**config.mk**
```make
export PLATFORM = ihp-sg13g2
export DESIGN_NAME = auto_play_sequencer
export DESIGN_NICKNAME = d
export VERILOG_FILES = /design/src/rtl/auto_play_sequencer.sv
export SDC_FILE = /design/constraint.sdc
export NUM_CORES = 1
export LEC_CHECK = 0
export BUFFER_PORTS_ARGS = -buffer_cell sg13g2_buf_2
export CORE_MARGIN = 24
export CORE_UTILIZATION = 43
export DETAILED_ROUTE_END_ITERATION = 8
export GPL_ROUTABILITY_DRIVEN = 0
export PLACE_DENSITY_LB_ADDON = 0.1
export SLEW_MARGIN = 20
export SYNTH_ARGS = -nofsm -noshare
export SYNTH_HDL_FRONTEND = slang
export SYNTH_SLANG_ARGS = --single-unit
```
**constraint.sdc**
```tcl
create_clock -name clk -period 2.47 [get_ports clk]
set_input_delay 0.494 -clock clk [delete_from_list [all_inputs] [get_ports clk]]
set_output_delay 0.494 -clock clk [all_outputs]
set_load 0.05 [all_outputs]
```
**src/rtl/auto_play_sequencer.sv**
```systemverilog
// Auto-play sequencer: walks the song ROM note by note, drives the tone generator's
// note code and reports song number and progress for the display and LEDs.

module auto_play_debounce #(
   parameter int unsigned CYCLES = 2_000_000
) (
   input  logic clk,
   input  logic rst,
   input  logic raw,
   output logic press
);
   localparam int unsigned      CNT_W    = (CYCLES < 2) ? 1 : $clog2(CYCLES);
   localparam logic [CNT_W-1:0] CNT_LOAD = CNT_W'(CYCLES - 1);

   logic             clean;
   logic [CNT_W-1:0] cnt;

   // cnt runs down only while raw disagrees with the clean level
   always_ff @(posedge clk) begin
      if (rst) begin
         clean <= 1'b0;
         cnt   <= CNT_LOAD;
         press <= 1'b0;
      end else begin
         press <= 1'b0;
         if (raw == clean) begin
            cnt <= CNT_LOAD;
         end else if (cnt == '0) begin
            clean <= raw;
            cnt   <= CNT_LOAD;
            press <= raw;
         end else begin
            cnt <= cnt - 1'b1;
         end
      end
   end
endmodule

// state    | meaning
// S_IDLE   | auto mode off, silent
// S_LOAD   | fetch ROM entry at note_idx (END advances the song)
// S_PLAY   | note sounding, beat_cnt running down
// S_GAP    | silent articulation gap, gap_cnt running down
// S_PAUSED | counters frozen, silent, ret_state holds PLAY or GAP
module auto_play_sequencer #(
   parameter int unsigned TICKS_PER_BEAT  = 25_000_000,
   parameter int unsigned GAP_TICKS       = 2_500_000,
   parameter int unsigned DEBOUNCE_CYCLES = 2_000_000,
   parameter int unsigned NUM_SONGS       = 3
) (
   input  logic       clk,
   input  logic       rst,
   input  logic       enable,
   input  logic       btn_prev,
   input  logic       btn_pause,
   input  logic       btn_next,
   output logic [4:0] note,
   output logic [1:0] song_num,
   output logic       playing,
   output logic [7:0] led
);
   typedef enum logic [2:0] {S_IDLE, S_LOAD, S_PLAY, S_GAP, S_PAUSED} state_t;

   localparam int unsigned      BEAT_W    = $clog2(7 * TICKS_PER_BEAT);
   localparam int unsigned      GAP_W     = (GAP_TICKS < 2) ? 1 : $clog2(GAP_TICKS);
   localparam logic [GAP_W-1:0] GAP_LOAD  = (GAP_TICKS == 0) ? '0 : GAP_W'(GAP_TICKS - 1);
   localparam logic [1:0]       SONG_LAST = 2'(NUM_SONGS - 1);

   state_t              state, state_nxt, ret_state;
   logic [4:0]          note_idx;
   logic [4:0]          cur_note;
   logic [BEAT_W-1:0]   beat_cnt, beat_load;
   logic [GAP_W-1:0]    gap_cnt;
   logic [7:0]          rom_word;
   logic [2:0]          beats_eff;
   logic                rom_end;
   logic [1:0]          song_inc, song_dec;
   logic                press_prev, press_pause, press_next;
   logic                active, ev_next, ev_prev, ev_pause, ev_resume;

   auto_play_debounce #(.CYCLES(DEBOUNCE_CYCLES)) u_db_prev (
      .clk(clk), .rst(rst), .raw(btn_prev), .press(press_prev));
   auto_play_debounce #(.CYCLES(DEBOUNCE_CYCLES)) u_db_pause (
      .clk(clk), .rst(rst), .raw(btn_pause), .press(press_pause));
   auto_play_debounce #(.CYCLES(DEBOUNCE_CYCLES)) u_db_next (
      .clk(clk), .rst(rst), .raw(btn_next), .press(press_next));

   // ROM entry {note[4:0], beats[2:0]}; note 31 marks END
   always_comb begin
      rom_word = {5'd31, 3'd0};
      case ({song_num, note_idx})
         {2'd0, 5'd0}: rom_word = {5'd8,  3'd1};
         {2'd0, 5'd1}: rom_word = {5'd9,  3'd1};
         {2'd0, 5'd2}: rom_word = {5'd10, 3'd1};
         {2'd0, 5'd3}: rom_word = {5'd11, 3'd1};
         {2'd0, 5'd4}: rom_word = {5'd12, 3'd1};
         {2'd0, 5'd5}: rom_word = {5'd13, 3'd1};
         {2'd0, 5'd6}: rom_word = {5'd14, 3'd1};
         {2'd1, 5'd0}: rom_word = {5'd15, 3'd2};
         {2'd1, 5'd1}: rom_word = {5'd12, 3'd1};
         {2'd1, 5'd2}: rom_word = {5'd10, 3'd0};
         {2'd1, 5'd3}: rom_word = {5'd0,  3'd1};
         {2'd1, 5'd4}: rom_word = {5'd8,  3'd3};
         {2'd2, 5'd0}: rom_word = {5'd21, 3'd1};
         {2'd2, 5'd1}: rom_word = {5'd19, 3'd1};
         {2'd2, 5'd2}: rom_word = {5'd17, 3'd2};
         {2'd2, 5'd3}: rom_word = {5'd1,  3'd1};
         {2'd2, 5'd4}: rom_word = {5'd5,  3'd2};
         default:      rom_word = {5'd31, 3'd0};
      endcase
   end

   assign rom_end   = (rom_word[7:3] == 5'd31);
   assign beats_eff = (rom_word[2:0] == 3'd0) ? 3'd1 : rom_word[2:0];
   assign beat_load = BEAT_W'(BEAT_W'(beats_eff) * BEAT_W'(TICKS_PER_BEAT) - BEAT_W'(1));
   assign song_inc  = (song_num == SONG_LAST) ? 2'd0 : song_num + 2'd1;
   assign song_dec  = (song_num == 2'd0) ? SONG_LAST : song_num - 2'd1;

   // presses ranked next > prev > pause, ignored while idle
   assign active    = enable && (state != S_IDLE);
   assign ev_next   = active && press_next;
   assign ev_prev   = active && !press_next && press_prev;
   assign ev_pause  = active && !press_next && !press_prev && press_pause &&
                      ((state == S_PLAY) || (state == S_GAP));
   assign ev_resume = active && !press_next && !press_prev && press_pause &&
                      (state == S_PAUSED);

   always_ff @(posedge clk) begin
      if (rst) state <= S_IDLE;
      else     state <= state_nxt;
   end

   always_comb begin
      state_nxt = state;
      if (!enable)                  state_nxt = S_IDLE;
      else if (state == S_IDLE)     state_nxt = S_LOAD;
      else if (ev_next || ev_prev)  state_nxt = S_LOAD;
      else if (ev_pause)            state_nxt = S_PAUSED;
      else if (ev_resume)           state_nxt = ret_state;
      else begin
         case (state)
            S_LOAD:  if (!rom_end)        state_nxt = S_PLAY;
            S_PLAY:  if (beat_cnt == '0)  state_nxt = S_GAP;
            S_GAP:   if (gap_cnt == '0)   state_nxt = S_LOAD;
            default:                      state_nxt = state;
         endcase
      end
   end

   always_ff @(posedge clk) begin
      if (rst) begin
         song_num  <= 2'd0;
         note_idx  <= 5'd0;
         cur_note  <= 5'd0;
         beat_cnt  <= '0;
         gap_cnt   <= '0;
         ret_state <= S_IDLE;
      end else if (!enable || (state == S_IDLE)) begin
         note_idx <= 5'd0;
      end else if (ev_next || ev_prev) begin
         song_num <= ev_next ? song_inc : song_dec;
         note_idx <= 5'd0;
      end else if (ev_pause) begin
         ret_state <= state;
      end else if (!ev_resume) begin
         case (state)
            S_LOAD: begin
               if (rom_end) begin
                  note_idx <= 5'd0;
                  song_num <= song_inc;
               end else begin
                  cur_note <= rom_word[7:3];
                  beat_cnt <= beat_load;
               end
            end
            S_PLAY: begin
               if (beat_cnt == '0) gap_cnt  <= GAP_LOAD;
               else                beat_cnt <= beat_cnt - 1'b1;
            end
            S_GAP: begin
               if (gap_cnt == '0) note_idx <= note_idx + 1'b1;
               else               gap_cnt  <= gap_cnt - 1'b1;
            end
            default: ;
         endcase
      end
   end

   // cur_note survives a pause, so resuming PLAY brings the same note back
   always_comb begin
      note    = (state == S_PLAY) ? cur_note : 5'd0;
      playing = (state == S_PLAY) || (state == S_GAP);
      led     = {playing, (state == S_PAUSED), 1'b0, note_idx};
   end
endmodule

```
==> impl_metrics.yaml, run 1 <==
clock_tree:
  htreeDepth: 5
  insertion_delay_ns: 0.37
  cts_num_sinks: 137
  numCtsBuffers: 49
  cts.path.max_buffers: 3
  clkSlewWorstSetupHoldPaths_ns: 0.03
  post-cts-setup-buffer-count: 0
  cts-root-buf: "buf_8"
  cts_hold_buf: 0
  cts_tree: "done"
  ctsResizeCount: 0
routing:
  detail_route.first_pass.iterations: 4
  drtAntennaViolNets: 0
  wl_per_cell_um: 20.86
  wl_metal4_um: 463
  num_vias: 6227
  drt-metal2-wl_um: 12050
  wl_metal3_um: 9883
  drtIter0Drc: 314
  routed.top_layer: "Metal5"
  avgViaCountPerCell: 5.787
  drt_wl_total_um: 22440
  drc: 0
placement:
  dp_hpwl_um: 16200
  io_buffers: 20
  dp_slack_ns: 0.4736
critical_path:
  cpPeakStageDelay_ns: 0.36
  crit_slowest_cell: "o21ai_1"
  required_ns: 2.71
  path_cells: "nor4_1 -> and4_1 -> a21oi_1 -> o21ai_1 -> buf_2 -> buf_1 -> nor2b_1 -> nor3_1"
  critPathMaxFanout: 8
  cp.arrival_ns: 2.17
  worst-path-buf-inv: 2
  startpoint_type: "flop"
  cpLargestDelayFamily: "simple AND/OR/NAND/NOR gates"
  crit_path_end_kind: "flop"
  critical_path_class: "reg -> reg"
synth:
  ys_types: 35
  syn_avg_cell_area_um2: 15.73
  synthCells: 882
  synth-seq-cells: 137
  synth_area_um2: 13870
  ys_warn_count: 1
  ys_seq_area_share_pct: 48.38
  synth_ff_type: "dfrbpq_1"
worst_hold_path:
  hp-class: "reg -> reg"
floorplanning:
  die_h_um: 227.6
  dieArea_um2: 51810
  taps: 0
  initial_core_util_pct: 44.44
  ios: 22
  coreArea_um2: 31210
  num_rows: 46
  fp.dieW_um: 227.6
finish:
  drive_gt1_share_pct: 7.714
  num-fill-cells: 1799
  layout_common_cells: "137 x dfrbpq_1, 137 x tiehi, 84 x nor2_1"
  area_growth_pct: 17.22
  antennaDiodeCount: 0
  layout.nets: 1075
timing:
  final.period_utilization_pct: 77.98
  max_freq_ghz: 0.5192
  slew_headroom_pct: 84.02
  finalSetupTns_ns: 0
  fin_ws_ns: 0.5439
  maxSlewViolCount: 0
  finalClockSkew_ns: 0.008269
  setup_viol: 0
  rsz0062_at_grt: "no"
  drv_fanout: 1
  min_period_ns: 1.926
  hold_viol_final: 0
  tightest_slew_ns: 0.4008
power_and_ir_drop:
  power_density_nw_per_um2: 361.1
  p_leak_nw: 1013
  vdd_drop_max_mv: 8.353
global_routing:
  grt_util_all_layers_pct: 5.927
  grt_pass1_vias: 6312
  grt_pass1_wl_um: 37090
  overflow: 0
  grt_max_degree: 17
  antenna_found_initial: 0
job:
  maxCapViolations: 0
status:
  violations: "fanout limit"
  outcome: "complete, but fails checks"
-- stage by stage --
stage / power (mW) / instances / hold WS (ns) / instance area (um^2) / util [%]
after floorplan: 3.132 / 1018 / 0.2472 / 14860 / -
after global placement: 3.159 / 1018 / 0.2633 / 14710 / 47.12
after detailed placement: 3.160 / 1018 / 0.2615 / 14710 / 47.12
after CTS: 5.919 / 1076 / 0.2720 / 16260 / 52.10
after global routing: 6.064 / 1076 / 0.2771 / 16260 / 52.10
final: 5.872 / 1076 / 0.2705 / 16260 / 52.10
-- flip-flops by register name, indices dropped and copies added (netlist names), 2 cells and up --
register        flops
beat_cnt           28
state               3
u_db_next.cnt      21
u_db_prev.cnt      21
ret_state           3
note_idx            5
gap_cnt            22
cur_note            5
u_db_pause.cnt     21
song_num            2
-- logic make-up after synthesis --
logic type	count (synthesis)	share of synthesized area (%)
and+or+nand+nor	405	27.31
xor gates and xnor gates	27	2.825
buffers and inverters	109	6.540
AOI/OAI and AO/OA	198	14.32
other	2	0.1046
muxes	4	0.5232
DFF	137	48.38
-- tightest hold or removal path, stage by stage, from the launching register on --
cell and delay, ns:
dfrbpq_1 0.17, nand2_1 0.03, a21oi_1 0.03
-- power breakdown --
| group | internal, mW | total (mW) | switching [mW] |
|---|---|---|---|
| Combinational | 0.0531 | 0.184 | 0.131 |
| Clock | 1.93 | 2.73 | 0.803 |
| Sequential | 2.94 | 2.96 | 0.0129 |
| Total | 4.92 | 5.87 | 0.947 |
-- path summary, 6_finish.rpt --
kind | startpoint | end | cells past startpoint | slack [ns]
worst min-delay path | beat_cnt[27]$_SDFFE_PP0P_ | beat_cnt[27]$_SDFFE_PP0P_ | 2 | 0.27
worst min register to register | beat_cnt[27]$_SDFFE_PP0P_ | beat_cnt[27]$_SDFFE_PP0P_ | 2 | 0.27
worst max-delay path | gap_cnt[16]$_SDFFE_PP0P_ | gap_cnt[4]$_SDFFE_PP0P_ | 8 | 0.54
worst max register to register | gap_cnt[16]$_SDFFE_PP0P_ | gap_cnt[4]$_SDFFE_PP0P_ | 8 | 0.54
-- layout make-up --
cell class / count / area [um^2] / area share (%)
clock buffer: 49 / 1504 / 9.249
tie: 138 / 1002 / 6.159
multi-input combinational: 634 / 6240 / 38.37
sequential: 137 / 6711 / 41.27
clock inverter: 9 / 48.99 / 0.3012
inverter: 42 / 230.4 / 1.417
timing repair buffer: 67 / 526.2 / 3.236
-- cell usage after synthesis (3+ instances only) --
| master | count | share of area (%) |
|---|---|---|
| nor3_1 | 33 | 2.2 |
| or4_1 | 6 | 0.63 |
| a221oi_1 | 19 | 2.0 |
| dfrbpq_1 | 137 | 48 |
| a21oi_1 | 70 | 4.6 |
| nand2b_1 | 26 | 1.7 |
| nor4_1 | 18 | 1.4 |
| and3_1 | 10 | 0.92 |
| mux2_1 | 4 | 0.52 |
| and4_1 | 3 | 0.31 |
| or3_1 | 15 | 1.4 |
| buf_4 | 8 | 0.84 |
| nor2b_1 | 19 | 1.2 |
| xor2_1 | 13 | 1.4 |
| or2_1 | 16 | 1.0 |
| nand4_1 | 12 | 0.94 |
| buf_1 | 38 | 2.0 |
| nor4_2 | 8 | 1.3 |
| o21ai_1 | 81 | 5.3 |
| nand2_1 | 66 | 3.5 |
| inv_1 | 41 | 1.6 |
| buf_8 | 4 | 0.68 |
| buf_2 | 16 | 1.0 |
| a22oi_1 | 8 | 0.63 |
| and2_1 | 22 | 1.4 |
| xnor2_1 | 14 | 1.5 |
| nand3b_1 | 19 | 1.7 |
| nor2_1 | 84 | 4.4 |
| a21o_1 | 20 | 1.8 |
| nor3_2 | 3 | 0.35 |
| nand3_1 | 45 | 2.9 |
-- routing by layer --
layer	GRT usage, %	vias up
Metal5	0	-
Metal3	9.685	77
Metal1	-	3412
Metal2	14.43	2736
Metal4	0.08495	2
Note: power is estimated with default switching activity, not from simulation.
==> inputs of run 2 (changes only) <==
==> constraint.sdc (replaced) <==
create_clock -name clk -period 1.75 [get_ports clk]
set_input_delay 0.35 -clock clk [delete_from_list [all_inputs] [get_ports clk]]
set_output_delay 0.35 -clock clk [all_outputs]
set_load 0.05 [all_outputs]
==> run 2 against run 1 <==
  * First-iteration DRC count grew 3.2%
  * Largest power group unchanged
  * Combinational power grew 50%
  * Sequential share of layout area shrank 0.76 points
  * Highest routed layer is now Metal4
  * The run still ends with fanout limit unresolved
  * Worst hold slack lost 0.11 ns
  * Maximum frequency grew 19%
  * Clock power grew 41%
  * Worst setup slack lost 0.41 ns
  * Global-route usage grew 0.073 points
  * Cell area grew 1.9%
  * Final cell count grew 3.3%
==> impl_metrics.yaml, run 2 (synthesis gave the netlist of run 1 again) <==
routing:
  drtIter0Drc: 324
  drc: 0
  num_vias: 6378
  drtAntennaViolNets: 0
  drt_wl_total_um: 22600
  wl_per_cell_um: 20.34
  avgViaCountPerCell: 5.741
  detail_route.first_pass.iterations: 4
timing:
  finalClockSkew_ns: 0.006662
  max_freq_ghz: 0.6186
  setup_viol: 0
  fin_ws_ns: 0.1336
  maxSlewViolCount: 0
  rsz0062_at_grt: "no"
  final.period_utilization_pct: 92.37
  tightest_slew_ns: 0.3635
  drv_fanout: 1
  finalSetupTns_ns: 0
  hold_viol_final: 0
  slew_headroom_pct: 85.50
  min_period_ns: 1.616
clock_tree:
  clkSlewWorstSetupHoldPaths_ns: 0.03
  insertion_delay_ns: 0.37
  numCtsBuffers: 49
  cts_tree: "done"
  cts_num_sinks: 137
  htreeDepth: 5
  cts-root-buf: "buf_8"
  cts.path.max_buffers: 3
power_and_ir_drop:
  power_density_nw_per_um2: 501.6
  p_comb_share_pct: 3.3
  power_frac_clock_pct: 46.5
  switching_share_pct: 16.19
  p_int_mw: 6.964
  p_leak_nw: 992.4
  pwr-share-seq_pct: 50.2
  vdd_drop_max_mv: 9.229
  p_sw_mw: 1.345
global_routing:
  grt_max_degree: 17
  overflow: 0
  grt_util_all_layers_pct: 6.000
  antenna_found_initial: 0
  grt_pass1_vias: 6510
  grt_pass1_wl_um: 37520
finish:
  final_core_utilization_pct: 53.08
  drive_gt1_share_pct: 8.641
  regMostFlops: "beat_cnt"
  antennaDiodeCount: 0
  layout_common_cells: "137 x dfrbpq_1, 137 x tiehi, 83 x nor2_1"
  area_growth_pct: 19.43
  largest_reg_flops: 28
  layout.nets: 1110
  reg_top3: "beat_cnt: 28 flops, gap_cnt: 22 flops"
critical_path:
  startpoint_type: "flop"
  critPathMaxFanout: 8
  rr_startpoint: "beat_cnt[14]$_SDFFE_PP0P_"
  required_ns: 1.99
  crit_slowest_cell: "or3_1"
  cpPeakStageDelay_ns: 0.24
  crit_path_end_kind: "flop"
  critical_path_class: "reg -> reg"
  cp.arrival_ns: 1.85
  crit_start: "beat_cnt[14]$_SDFFE_PP0P_"
  path_cells: "nor3_1 -> nand4_1 -> or3_1 -> a22oi_1 -> buf_2 -> buf_1 -> o21ai_1 -> a21oi_1"
job:
  maxCapViolations: 0
floorplanning:
  die_h_um: 227.6
  fp.dieW_um: 227.6
  dieArea_um2: 51810
  initial_core_util_pct: 44.44
  taps: 0
  ios: 22
  coreArea_um2: 31210
  num_rows: 46
placement:
  io_buffers: 20
  dp_slack_ns: 0.04017
  dp_hpwl_um: 16640
worst_hold_path:
  min_from: "btn_next"
  hp-class: "in -> reg"
status:
  outcome: "complete, but fails checks"
  violations: "fanout limit"
## run 2: final timing paths
| kind | endpoint | slack [ns] | cells after the start |
|---|---|---|---|
| max | beat_cnt[24]$_SDFFE_PP0P_ | 0.13 | 8 |
| min | u_db_next.press$_SDFF_PP0_ | 0.16 | 2 |
| max reg2reg | beat_cnt[24]$_SDFFE_PP0P_ | 0.13 | 8 |
| min reg2reg | beat_cnt[27]$_SDFFE_PP0P_ | 0.27 | 2 |
## run 2: routing by layer
metal	wire [um]	up-vias	GRT usage (%)
Metal1	-	3489	-
Metal2	11980	2821	14.44
Metal3	10170	68	10.00
Metal4	457	0	0
Metal5	0	-	0
## run 2: repair_timing
item / in CTS / in global routing
gates resized for setup: 0 / 3
setup endpoints to repair: 0 / 26
hold buffers: 0 / 0
setup buffers: 0 / 1
## run 2: cell type report
cell class,count,area (um^2)
repair buffers,102,818.3
flip-flops and latches,137,6711
multi-input cells,634,6254
clock inverters,9,48.99
inverters,42,230.4
tie cells,138,1002
clock buffers,49,1504
fillers,1811,14650
## run 2: critical path: cells and delay by family, from the launching register on
kind	cells	cell delay (ns)
AND/OR/NAND/NOR	3	0.65
AO/OA/AOI/OAI	3	0.32
buffers and inverters	2	0.32
flip-flops	1	0.20
## run 2: per-stage QoR
stage | hold WS (ns) | area, um^2 | std cells | power, mW
floorplan | 0.2472 | 14860 | 1018 | 4.421
CTS | 0.1350 | 16540 | 1110 | 8.369
finish | 0.1584 | 16570 | 1111 | 8.310
detailed placement | 0.2654 | 14990 | 1052 | 4.471
global route | 0.1350 | 16570 | 1111 | 8.576
global placement | 0.2601 | 14990 | 1052 | 4.469
## run 2: power by group through the flow
| stage | sequential [mW] | combinational [mW] | clock, mW |
|---|---|---|---|
| 3_3_place_gp | 4.20 | 0.265 | 0 |
| 2_1_floorplan | 4.20 | 0.223 | 0 |
| 5_1_grt | 4.17 | 0.313 | 4.09 |
| 4_1_cts | 4.17 | 0.268 | 3.93 |
| 3_5_place_dp | 4.20 | 0.267 | 0 |
| 6_report | 4.17 | 0.276 | 3.86 |
